### config.mk
export PLATFORM = asap7
export DESIGN_NAME = crc_seq_ctrl
export DESIGN_NICKNAME = d
export VERILOG_FILES = /design/src/rtl/crc_seq_ctrl.sv
export SDC_FILE = /design/constraint.sdc
export NUM_CORES = 1
export LEC_CHECK = 0
export ABC_AREA = 1
export BUFFER_PORTS_ARGS = -buffer_cell BUFx2_ASAP7_75t_R
export CORE_ASPECT_RATIO = 2
export CORE_MARGIN = 0.5
export CORE_UTILIZATION = 30
export CORNER = BC
export DETAILED_ROUTE_END_ITERATION = 16
export PLACE_DENSITY = 0.59
export SLEW_MARGIN = 40
export SYNTH_ARGS = -nofsm -noshare
export SYNTH_HDL_FRONTEND = slang
export SYNTH_SLANG_ARGS = --single-unit
### constraint.sdc
# times in ps, capacitances in fF
create_clock -name clk -period 290 [get_ports clk]
set_clock_uncertainty 10 [all_clocks]
set_input_delay 14.5 -clock clk [delete_from_list [all_inputs] [get_ports clk]]
set_output_delay 14.5 -clock clk [all_outputs]
set_load 0.5 [all_outputs]
### src/rtl/crc_seq_ctrl.sv
// Bit-serial CRC sequencer: latches a per-message CRC configuration, shifts message
// bytes through the CRC register one bit per clock, then reflects/XORs and presents the result.

module crc_reflect #(
  parameter int MAX_BITS      = 32,
  parameter int MAX_BIT_COUNT = 5
) (
  input  logic [MAX_BITS-1:0]      data_in,
  input  logic [MAX_BIT_COUNT-1:0] bitwidth,
  output logic [MAX_BITS-1:0]      data_out
);
  // Mirror bits 0..bitwidth about their centre; everything above the width reads zero.
  genvar gi;
  generate
    for (gi = 0; gi < MAX_BITS; gi++) begin : g_bit
      localparam logic [MAX_BIT_COUNT-1:0] POS = MAX_BIT_COUNT'(gi);
      logic [MAX_BIT_COUNT-1:0] src_idx;
      assign src_idx      = bitwidth - POS;
      assign data_out[gi] = (POS <= bitwidth) ? data_in[src_idx] : 1'b0;
    end
  endgenerate
endmodule

module crc_seq_ctrl #(
  parameter int MAX_BITS      = 32,
  parameter int MAX_BIT_COUNT = 5
) (
  input  logic                     clk,
  input  logic                     rst_n,
  input  logic                     start,
  input  logic [MAX_BIT_COUNT-1:0] cfg_width_m1,
  input  logic [MAX_BITS-1:0]      cfg_poly,
  input  logic [MAX_BITS-1:0]      cfg_init,
  input  logic                     cfg_refin,
  input  logic                     cfg_refout,
  input  logic [MAX_BITS-1:0]      cfg_xorout,
  input  logic                     in_valid,
  input  logic [7:0]               in_data,
  input  logic                     in_last,
  output logic                     in_ready,
  output logic                     crc_valid,
  input  logic                     crc_ready,
  output logic [MAX_BITS-1:0]      crc_out,
  output logic                     busy
);
  typedef enum logic [2:0] {IDLE, WAIT_BYTE, SHIFT, FINAL, DONE} state_t;

  state_t                     state_reg, state_next;
  logic [MAX_BIT_COUNT-1:0]   width_m1_reg, width_m1_next;
  logic [MAX_BITS-1:0]        poly_reg, poly_next;
  logic [MAX_BITS-1:0]        xorout_reg, xorout_next;
  logic                       refin_reg, refin_next;
  logic                       refout_reg, refout_next;
  logic [MAX_BITS-1:0]        crc_reg, crc_next;
  logic [MAX_BITS-1:0]        crc_out_reg, crc_out_next;
  logic [7:0]                 byte_reg, byte_next;
  logic                       last_reg, last_next;
  logic [2:0]                 bit_cnt_reg, bit_cnt_next;

  logic [MAX_BITS-1:0]        mask_in, mask_cur, refl_out;
  logic                       shift_bit, fb;

  function automatic logic [MAX_BITS-1:0] width_mask(input logic [MAX_BIT_COUNT-1:0] w);
    return {MAX_BITS{1'b1}} >> (MAX_BIT_COUNT'(MAX_BITS - 1) - w);
  endfunction

  assign mask_in   = width_mask(cfg_width_m1);
  assign mask_cur  = width_mask(width_m1_reg);
  assign shift_bit = refin_reg ? byte_reg[bit_cnt_reg] : byte_reg[3'd7 - bit_cnt_reg];
  assign fb        = crc_reg[width_m1_reg] ^ shift_bit;

  crc_reflect #(.MAX_BITS(MAX_BITS), .MAX_BIT_COUNT(MAX_BIT_COUNT)) u_reflect (
    .data_in  (crc_reg),
    .bitwidth (width_m1_reg),
    .data_out (refl_out)
  );

  always_ff @(posedge clk) begin
    if (!rst_n) begin
      state_reg    <= IDLE;
      width_m1_reg <= '0;
      poly_reg     <= '0;
      xorout_reg   <= '0;
      refin_reg    <= 1'b0;
      refout_reg   <= 1'b0;
      crc_reg      <= '0;
      crc_out_reg  <= '0;
      byte_reg     <= '0;
      last_reg     <= 1'b0;
      bit_cnt_reg  <= '0;
    end else begin
      state_reg    <= state_next;
      width_m1_reg <= width_m1_next;
      poly_reg     <= poly_next;
      xorout_reg   <= xorout_next;
      refin_reg    <= refin_next;
      refout_reg   <= refout_next;
      crc_reg      <= crc_next;
      crc_out_reg  <= crc_out_next;
      byte_reg     <= byte_next;
      last_reg     <= last_next;
      bit_cnt_reg  <= bit_cnt_next;
    end
  end

  always_comb begin
    state_next    = state_reg;
    width_m1_next = width_m1_reg;
    poly_next     = poly_reg;
    xorout_next   = xorout_reg;
    refin_next    = refin_reg;
    refout_next   = refout_reg;
    crc_next      = crc_reg;
    crc_out_next  = crc_out_reg;
    byte_next     = byte_reg;
    last_next     = last_reg;
    bit_cnt_next  = bit_cnt_reg;
    case (state_reg)
      IDLE: begin
        if (start) begin
          // Poly and xorout are pre-masked so the datapath never sees bits above width.
          width_m1_next = cfg_width_m1;
          poly_next     = cfg_poly & mask_in;
          xorout_next   = cfg_xorout & mask_in;
          refin_next    = cfg_refin;
          refout_next   = cfg_refout;
          crc_next      = cfg_init & mask_in;
          state_next    = WAIT_BYTE;
        end
      end
      WAIT_BYTE: begin
        if (in_valid) begin
          byte_next    = in_data;
          last_next    = in_last;
          bit_cnt_next = '0;
          state_next   = SHIFT;
        end
      end
      SHIFT: begin
        crc_next     = ((crc_reg << 1) & mask_cur) ^ (fb ? poly_reg : '0);
        bit_cnt_next = bit_cnt_reg + 3'd1;
        if (bit_cnt_reg == 3'd7) state_next = last_reg ? FINAL : WAIT_BYTE;
      end
      FINAL: begin
        crc_out_next = (refout_reg ? refl_out : crc_reg) ^ xorout_reg;
        state_next   = DONE;
      end
      DONE: begin
        if (crc_ready) state_next = IDLE;
      end
      default: state_next = IDLE;
    endcase
  end

  assign in_ready  = (state_reg == WAIT_BYTE);
  assign crc_valid = (state_reg == DONE);
  assign busy      = (state_reg != IDLE);
  assign crc_out   = crc_out_reg;
endmodule

==> results of run 1 <==
==> what timing repair did <==
| item | CTS | global route |
|---|---|---|
| endpoints found under the setup margin | 24 | 47 |
| cloned | 0 | 2 |
| pin swaps | 4 | 39 |
| gates resized for setup | 7 | 28 |
| hold buffers | 436 | 2 |
| setup buffers | 3 | 20 |
| endpoints found under the hold margin | 122 | 2 |
==> cells in the mapped netlist <==
library cell	number	area share, %
AND2x2	115	5.3
AND2x4	1	0.077
AND3x1	55	2.5
AND4x1	6	0.32
AO21x1	166	7.6
AO221x1	1	0.077
AO22x1	18	1.2
AO32x1	5	0.31
AOI211x1	9	0.83
AOI21x1	179	11
AOI22x1	2	0.15
BUFx12f	6	0.83
BUFx2	77	3.0
BUFx3	5	0.23
BUFx4f	8	0.49
BUFx6f	7	0.54
DFFHQNx1	150	23
INVx1	233	5.4
INVx2	8	0.25
INVx3	3	0.12
INVx4	1	0.046
NAND2x1	174	8.0
NAND2x2	4	0.31
NAND3x1	18	1.5
NOR2x1	148	6.8
NOR2x2	14	1.1
NOR3x1	1	0.084
OA211x2	28	1.7
OA21x2	79	4.2
OAI21x1	157	9.6
OAI22x1	2	0.15
OR2x2	6	0.28
OR4x1	9	0.48
XNOR2x2	2	0.17
XOR2x2	26	2.2
==> area by class of cell <==
| cell class | instances | area [sq um] |
|---|---|---|
| fillers | 2951 | 373.7 |
| repair buffers | 716 | 56.26 |
| inverters | 245 | 11.07 |
| clock buffers | 20 | 5.774 |
| repair inverters | 1 | 0.07290 |
| well taps | 262 | 7.640 |
| multi-input cells | 1225 | 126.7 |
| flip-flops and latches | 150 | 43.75 |
| clock inverters | 11 | 1.545 |
==> per-layer routing <==
metal	vias to the layer above	track usage, %
M1	6918	-
M2	9898	19.02
M3	1104	29.05
M4	289	1.781
M5	6	9.474
M6	6	0.01898
M7	-	0.6062
==> through the flow <==
stage,hold slack (ps),instances
final,5.862,2630
after global routing,3.412,2630
after CTS,-12.02,2606
after detailed placement,21.77,2136
after global placement,21.78,2136
after floorplan,9.089,1723
==> cells by family (layout without fill, tap and decap cells) <==
family | count (synthesis) | count (layout) | synth area share [%]
AOI/OAI and AO/OA | 646 | 646 | 37.00
and+or+nand+nor | 551 | 551 | 26.80
buffers and inverters | 348 | 993 | 10.81
DFF | 150 | 150 | 23.02
xor gates and xnor gates | 28 | 28 | 2.364
==> where the power goes <==
part	leakage [nW]	internal [mW]	switching [mW]
Combinational	136	1.55	2.13
Sequential	24.6	1.04	0.129
Clock	6.66	0.601	0.409
==> worst register-to-register path, delay by kind of cell, from the launching register on <==
| family | cells | stage delay [ps] |
|---|---|---|
| and+or+nand+nor | 7 | 100 |
| buffers and inverters | 4 | 59 |
| DFF | 1 | 49 |
| AOI/OAI and AO/OA | 3 | 34 |
| xor gates and xnor gates | 1 | 26 |
==> worst max-delay path by stage <==
stage | end | slack, ps | depth (start not counted)
finish | crc_out[11]$_SDFFE_PN0P_ | -1 | 15
global route | crc_out[3]$_SDFFE_PN0P_ | -7 | 14
CTS | crc_reg[21]$_SDFFE_PN0P_ | -1 | 14
detailed placement | crc_reg[5]$_SDFFE_PN0P_ | -6 | 12
global placement | crc_reg[5]$_SDFFE_PN0P_ | -3 | 12
floorplan | crc_reg[0]$_SDFFE_PN0P_ | 19 | 13
==> impl_metrics.json, run 1 <==
{
  "status": "complete, but fails checks",
  "violations": "setup timing",
  "crit_path_top_delay_cell": "DFFHQNx2",
  "crit_chain": "BUFx6f, BUFx6f, AND2x4, NOR2x2, INVx3, NAND2x1, NAND2x1, AND2x2, OAI21x1, NAND2x1, INVx1, NAND2x1, AOI21x1, XOR2x2, AOI21x1",
  "relSlewSlack_pct": 40.48,
  "grt-ovfl-total": 0,
  "final_cell_mix": "BUFx2 (589), INVx1 (231), AOI21x1 (179)",
  "ys_seq_elements": 150,
  "end_kind": "flip-flop",
  "avgSynthCellArea_sq_um": 0.1103,
  "startpoint_type": "flip-flop",
  "chipWidth_microns": 18.79,
  "wl_per_cell_microns": 2.690,
  "drt_pass1_iterations": 4,
  "setup.worst_path.start": "width_m1_reg[0]$_SDFFE_PN0P_",
  "postLayoutCoreUtil_pct": 40.35,
  "final_common_cell": "BUFx2",
  "synth_nets": 1840,
  "crit_family": "simple AND/OR/NAND/NOR gates",
  "rsz0062_at_grt": "true",
  "period_needed_ps": 291.3,
  "gp_congestion": 0.6831,
  "syn_area_sq_um": 190.0,
  "ios": 152,
  "hold_depth": 7,
  "cap_violations": 0,
  "diodes": 0,
  "cp_slowest_stage_delay_ps": 49,
  "h-tree-depth": 4,
  "critPathMostFrequentCell": "NAND2x1",
  "r2r_start": "width_m1_reg[0]$_SDFFE_PN0P_",
  "p_leak_nw": 167.5,
  "worstHoldEndpoint": "poly_reg[9]$_SDFFE_PN0P_",
  "ff2ff_path_depth": 15,
  "path_buf_inv": 4,
  "worst_slew_pin_slew_ps": 190.5,
  "clock.fmax_mhz": 3433,
  "pre_cts_ws_ps": -5.510,
  "finalPower_mw": 5.861,
  "cts.sinks": 150,
  "start_util_pct": 30.32,
  "path_clk_slew_ps": 12,
  "crit_type": "reg2reg",
  "dpl.hpwl_microns": 5628,
  "ctsRootBufferMaster": "BUFx8",
  "fin_nets": 2473,
  "r2r_slack_ps": -1,
  "clockBufferDepth": 2,
  "layout-drive-gt1-share_pct": 44.51,
  "power.density_nw_per_um2": 23190,
  "first_iter_violations": 196,
  "critPathRequiredTime_ps": 330,
  "coreArea_sq_um": 626.5,
  "m2_length_microns": 1878,
  "wl_m4_microns": 365,
  "peakVddDrop_mv": 6.346,
  "ys_seq_area_share_pct": 23.02,
  "fp-row-count": 131,
  "postSynthCellCount": 1723,
  "grt_pass1_wl_microns": 10030,
  "rr_endpoint": "crc_out[11]$_SDFFE_PN0P_",
  "critPathMaxFanout": 7,
  "tns_ps": -4.011,
  "setup_viol": 6,
  "wl_m3_microns": 3965,
  "synthDistinctLibCells": 35,
  "ant_nets": 0,
  "cts_tree": "done",
  "clk_latency_ps": 68,
  "numPortBuffers": 151,
  "grt_pass1_vias": 17466,
  "drv_slew": 0,
  "arrival_ps": 331,
  "drc": 0,
  "top_layer": "M7",
  "grt_max_degree": 46,
  "cts_made_buffers": 17,
  "dieArea_sq_um": 687.6,
  "timing.final.ws_setup_ps": -1.278,
  "final_area_sq_um": 252.8,
  "area_growth_pct": 33.05,
  "via_per_inst": 6.928,
  "vias": 18221,
  "fp.dieH_microns": 36.59,
  "worstHoldPathType": "in2reg",
  "hold_viol_final": 0,
  "track_usage_pct": 12.41,
  "yosysWarnings": 1,
  "routed_wl_microns": 7074,
  "post-route-period-util_pct": 100.4,
  "hp-start": "cfg_poly[9]",
  "placed_cell_area_sq_um": 209.4
}
No activity file was read; power rests on OpenSTA's default activity.
==> run 2, diff against run 1 <==
--- a/config.mk
+++ b/config.mk
@@ -13,2 +13,3 @@
 export CORNER = BC
+export CTS_CLUSTER_SIZE = 25
 export DETAILED_ROUTE_END_ITERATION = 16
==> constraint.sdc (replaced) <==
# times in ps, capacitances in fF
create_clock -name clk -period 290 [get_ports clk]
set_clock_uncertainty 10 [all_clocks]
set_input_delay 58 -clock clk [delete_from_list [all_inputs] [get_ports clk]]
set_output_delay 58 -clock clk [all_outputs]
set_load 0.5 [all_outputs]
==> impl_metrics.json, run 2 (synthesis gave the netlist of run 1 again) <==
{
  "status": "complete, but fails checks",
  "violations": "setup timing",
  "peakVddDrop_mv": 6.283,
  "h-tree-depth": 4,
  "hold_viol_final": 0,
  "via_per_inst": 7.304,
  "fin_hold_ws_ps": 5.947,
  "wl_m4_microns": 345,
  "cts_made_buffers": 25,
  "setup_viol": 30,
  "timing.final.ws_setup_ps": -7.217,
  "wl_per_cell_microns": 2.955,
  "start_util_pct": 30.32,
  "first_iter_violations": 202,
  "tns_ps": -124.9,
  "area_growth_pct": 17.97,
  "worstHoldPathType": "in2reg",
  "m2_length_microns": 1807,
  "dieArea_sq_um": 687.6,
  "gp_congestion": 0.6974,
  "clock.fmax_mhz": 3365,
  "power.density_nw_per_um2": 24920,
  "ios": 152,
  "fp.dieH_microns": 36.59,
  "grt-ovfl-total": 0,
  "relSlewSlack_pct": 49.79,
  "worst_slew_pin_slew_ps": 160.7,
  "fin_nets": 2092,
  "grt_pass1_wl_microns": 9261,
  "drt_pass1_iterations": 4,
  "grt-busiest-layer": "M3",
  "final_common_cell": "INVx1",
  "period_needed_ps": 297.2,
  "ant_nets": 0,
  "p_leak_nw": 148.0,
  "dpl.hpwl_microns": 5567,
  "path_clk_slew_ps": 12,
  "track_usage_pct": 11.56,
  "grt_use_m3_pct": 27.71,
  "wl_m3_microns": 3765,
  "ctsRootBufferMaster": "BUFx8",
  "critPathRequiredTime_ps": 335,
  "final_cell_mix": "INVx1 (231), BUFx2 (188), AOI21x1 (179)",
  "startpoint_type": "flip-flop",
  "drc": 0,
  "arrival_ps": 342,
  "crit_type": "reg2reg",
  "finalPower_mw": 5.584,
  "cts_tree": "done",
  "grtUsagem2_pct": 18.16,
  "rsz0062_at_grt": "true",
  "fp-row-count": 131,
  "pre_cts_ws_ps": -1.526,
  "chipWidth_microns": 18.79,
  "numPortBuffers": 151,
  "diodes": 0,
  "cts.sinks": 150,
  "drv_slew": 0,
  "r2r_slack_ps": -7,
  "clockBufferDepth": 3,
  "grt_pass1_vias": 15210,
  "grt_max_degree": 77,
  "vias": 16376,
  "grt_util_m4_pct": 1.602,
  "cap_violations": 0,
  "clk_latency_ps": 68,
  "routed_wl_microns": 6626,
  "end_kind": "flip-flop",
  "layout-drive-gt1-share_pct": 33.38,
  "critPathMaxFanout": 28,
  "coreArea_sq_um": 626.5,
  "post-route-period-util_pct": 102.5
}
==> run 2: path summary, 6_finish.rpt <==
kind                           startpoint                         to  cells past startpoint
max reg2reg  width_m1_reg[0]$_SDFFE_PN0P_   crc_reg[27]$_SDFFE_PN0P_                     14
max          width_m1_reg[0]$_SDFFE_PN0P_   crc_reg[27]$_SDFFE_PN0P_                     14
min reg2reg    xorout_reg[5]$_SDFFE_PN0P_    crc_out[5]$_SDFFE_PN0P_                      2
min                              in_valid  state_reg[0]$_SDFFE_PN0P_                      3
==> run 2: metrics by stage <==
step	area, sq um	instances	util (%)
detailed placement	210.2	2143	33.56
finish	224.1	2242	35.78
global placement	210.2	2143	33.56
CTS	220.1	2214	35.14
global route	224.1	2242	35.78
floorplan	190.0	1723	-
==> run 2: metal layers <==
metal	share of wire, %	vias up
M1	-	6150
M2	27	9022
M3	57	964
M4	5.2	236
M5	11	2
M6	0	2
M7	0.15	-
==> run 2: cell type report <==
class                   instances  area, sq um
multi-input cells            1226        126.5
flip-flops and latches        150        43.75
repair buffers                327        28.30
fillers                      3127        402.4
well taps                     262        7.640
inverters                     245        11.07
clock buffers                  32        6.867
==> run 2: report_power, final <==
group          internal, mW  switching (mW)
Clock                 0.637           0.333
Sequential             1.04           0.128
Combinational          1.38            2.06
Total                  3.06            2.52
==> run 2: worst max-delay path, cell delays in order, from the launching register on <==
cell and delay (ps):
DFFHQNx2 48, BUFx3 19, BUFx12f 16, NAND2x2 20, INVx2 10, OAI21x1 15, AOI21x1 12, OAI21x1 14
AOI21x1 12, OAI21x1 28, BUFx6f 23, AOI21x1 9, OAI21x1 11, OAI21x1 9, AOI21x1 10
==> run 2: repair_timing <==
action	4_1_cts	5_1_grt
endpoints found under the hold margin	35	0
setup buffers	3	25
pin swaps	5	17
gates resized for setup	2	32
setup endpoints to repair	24	45
cloned	1	3
hold buffers	35	0
==> run 3, diff against run 2 <==
--- a/config.mk
+++ b/config.mk
@@ -15,2 +15,3 @@
 export DETAILED_ROUTE_END_ITERATION = 16
+export MAX_ROUTING_LAYER = M5
 export PLACE_DENSITY = 0.59
==> constraint.sdc (replaced) <==
# times in ps, capacitances in fF
create_clock -name clk -period 290 [get_ports clk]
set_clock_uncertainty 10 [all_clocks]
set_input_delay 14.5 -clock clk [delete_from_list [all_inputs] [get_ports clk]]
set_output_delay 14.5 -clock clk [all_outputs]
set_load 0.5 [all_outputs]
==> impl_metrics.json, run 3 (synthesis gave the netlist of run 1 again) <==
{
  "worstHoldPathType": "in2reg",
  "first_iter_violations": 241,
  "critPathMaxFanout": 17,
  "fin_hold_ws_ps": 5.160,
  "crit_chain": "BUFx3, BUFx12f, NOR2x2, OAI21x1, AOI21x1, NOR2x1, NAND3x1, AOI21x1, BUFx6f, OAI21x1, AND2x2, OAI21x1, AOI21x1",
  "ctsRootBufferMaster": "BUFx8",
  "end_kind": "flip-flop",
  "power_frac_comb_pct": 62.0,
  "cp_slowest_stage_delay_ps": 50,
  "clockBufferDepth": 2,
  "final_cell_mix": "BUFx2 (568), INVx1 (229), AOI21x1 (179)",
  "h-tree-depth": 4,
  "fp.dieH_microns": 36.59,
  "crit_path_top_delay_cell": "DFFHQNx2",
  "start_util_pct": 30.32,
  "violations": "setup timing",
  "numPortBuffers": 151,
  "cts.sinks": 150,
  "peakVddDrop_mv": 7.204,
  "crit_type": "reg2reg",
  "coreArea_sq_um": 626.5,
  "track_usage_pct": 16.23,
  "crit_family": "compound AO/OA/AOI/OAI gates",
  "vias": 18240,
  "fp-row-count": 131,
  "timing.final.ws_setup_ps": -10.68,
  "grt_max_degree": 46,
  "wl_m4_microns": 358,
  "clock.fmax_mhz": 3326,
  "seqPwrFrac_pct": 19.5,
  "cts_tree": "done",
  "grt_pass1_vias": 17228,
  "placed_cells": 2137,
  "gp_congestion": 0.7839,
  "worst_slew_pin_slew_ps": 185.8,
  "dieArea_sq_um": 687.6,
  "clk_latency_ps": 68,
  "p_clk_share_pct": 18.5,
  "post-route-period-util_pct": 103.7,
  "drc": 0,
  "switchingPower_mw": 2.714,
  "path_buf_inv": 3,
  "pre_cts_ws_ps": -3.915,
  "grt-ovfl-total": 0,
  "p_int_mw": 3.302,
  "critPathRequiredTime_ps": 327,
  "drt_pass1_iterations": 4,
  "routed_wl_microns": 7148,
  "final_common_cell": "BUFx2",
  "cap_violations": 0,
  "wl_m3_microns": 4194,
  "wl_per_cell_microns": 2.730,
  "m2_length_microns": 1935,
  "power.density_nw_per_um2": 23640,
  "layout-drive-gt1-share_pct": 44.57,
  "relSlewSlack_pct": 41.94,
  "instances_no_fill": 2618,
  "area_growth_pct": 33.99,
  "ant_nets": 0,
  "via_per_inst": 6.967,
  "hold_viol_final": 0,
  "grt_pass1_wl_microns": 10170,
  "setup_viol": 33,
  "ios": 152,
  "rsz0062_at_grt": "true",
  "diodes": 0,
  "dpl.hpwl_microns": 5618,
  "path_clk_slew_ps": 12,
  "arrival_ps": 338,
  "switching_share_pct": 45.11,
  "status": "complete, but fails checks",
  "drv_slew": 0,
  "chipWidth_microns": 18.79,
  "tns_ps": -152.8,
  "cts_made_buffers": 17,
  "period_needed_ps": 300.7,
  "fin_nets": 2461,
  "startpoint_type": "flip-flop",
  "p_leak_nw": 170.3
}
==> run 3: cell count changes in the layout (fill, tap and decap cells not counted), moves of 7 or more <==
cell	previous run	this run
BUFx16f	8	16
NAND2x1	169	162
BUFx2	188	568
BUFx8	17	1
NAND2x2	10	17
==> run 3: what timing repair did <==
| item | in CTS | in global routing |
|---|---|---|
| pin swaps | 3 | 37 |
| setup buffers | 4 | 23 |
| hold buffers | 417 | 0 |
| setup endpoints to repair | 33 | 55 |
| cloned | 0 | 6 |
| gates resized for setup | 6 | 58 |
| endpoints found under the hold margin | 124 | 0 |
==> run 3: area by class of cell <==
type,instances,area [sq um]
Clock inverter,10,2.027
Multi-Input combinational cell,1226,127.2
Tap cell,262,7.640
Inverter,245,11.08
Timing Repair inverter,1,0.07290
Sequential cell,150,43.75
Fill cell,2959,371.9
Timing Repair Buffer,703,56.24
Clock buffer,21,6.532
==> run 3: power groups by stage <==
stage | sequential (mW) | combinational, mW | clock (mW)
after detailed placement | 1.20 | 3.23 | 0
after CTS | 1.17 | 3.48 | 1.13
after floorplan | 1.18 | 2.66 | 0
final | 1.17 | 3.73 | 1.11
after global placement | 1.20 | 3.21 | 0
after global routing | 1.18 | 3.82 | 1.14
==> run 3: per-stage QoR <==
step / utilization (%) / instance area (sq um) / power [mW]
6_report: 40.63 / 254.6 / 6.017
5_1_grt: 40.63 / 254.6 / 6.145
4_1_cts: 39.77 / 249.1 / 5.776
3_5_place_dp: 33.44 / 209.5 / 4.425
3_3_place_gp: 33.44 / 209.5 / 4.413
2_1_floorplan: - / 190.0 / 3.837
==> run 3: worst min-delay path, delay by kind of cell <==
kind	cells	cell delay (ps)
simple gates	2	17
buf+inv	4	47
compound gates	1	7
==> run 3: worst paths after layout <==
kind                                              startpoint                        to  slack, ps  cells after the start
worst max-delay path            width_m1_reg[0]$_SDFFE_PN0P_   crc_reg[1]$_SDFFE_PN0P_        -11                     13
worst min-delay path                            cfg_init[24]  crc_reg[24]$_SDFFE_PN0P_          5                      7
worst max register to register  width_m1_reg[0]$_SDFFE_PN0P_   crc_reg[1]$_SDFFE_PN0P_        -11                     13
worst min register to register    xorout_reg[1]$_SDFFE_PN0P_   crc_out[1]$_SDFFE_PN0P_         28                      2
==> run 3: layer usage <==
metal  up-vias  GRT usage (%)  share of wire, %
M1        6895              -                 -
M2       10000          20.03                27
M3        1114          30.97                59
M4         231          1.195               5.0
M5           0          7.172               9.2
M6           0              -                 0
M7           -              -                 0
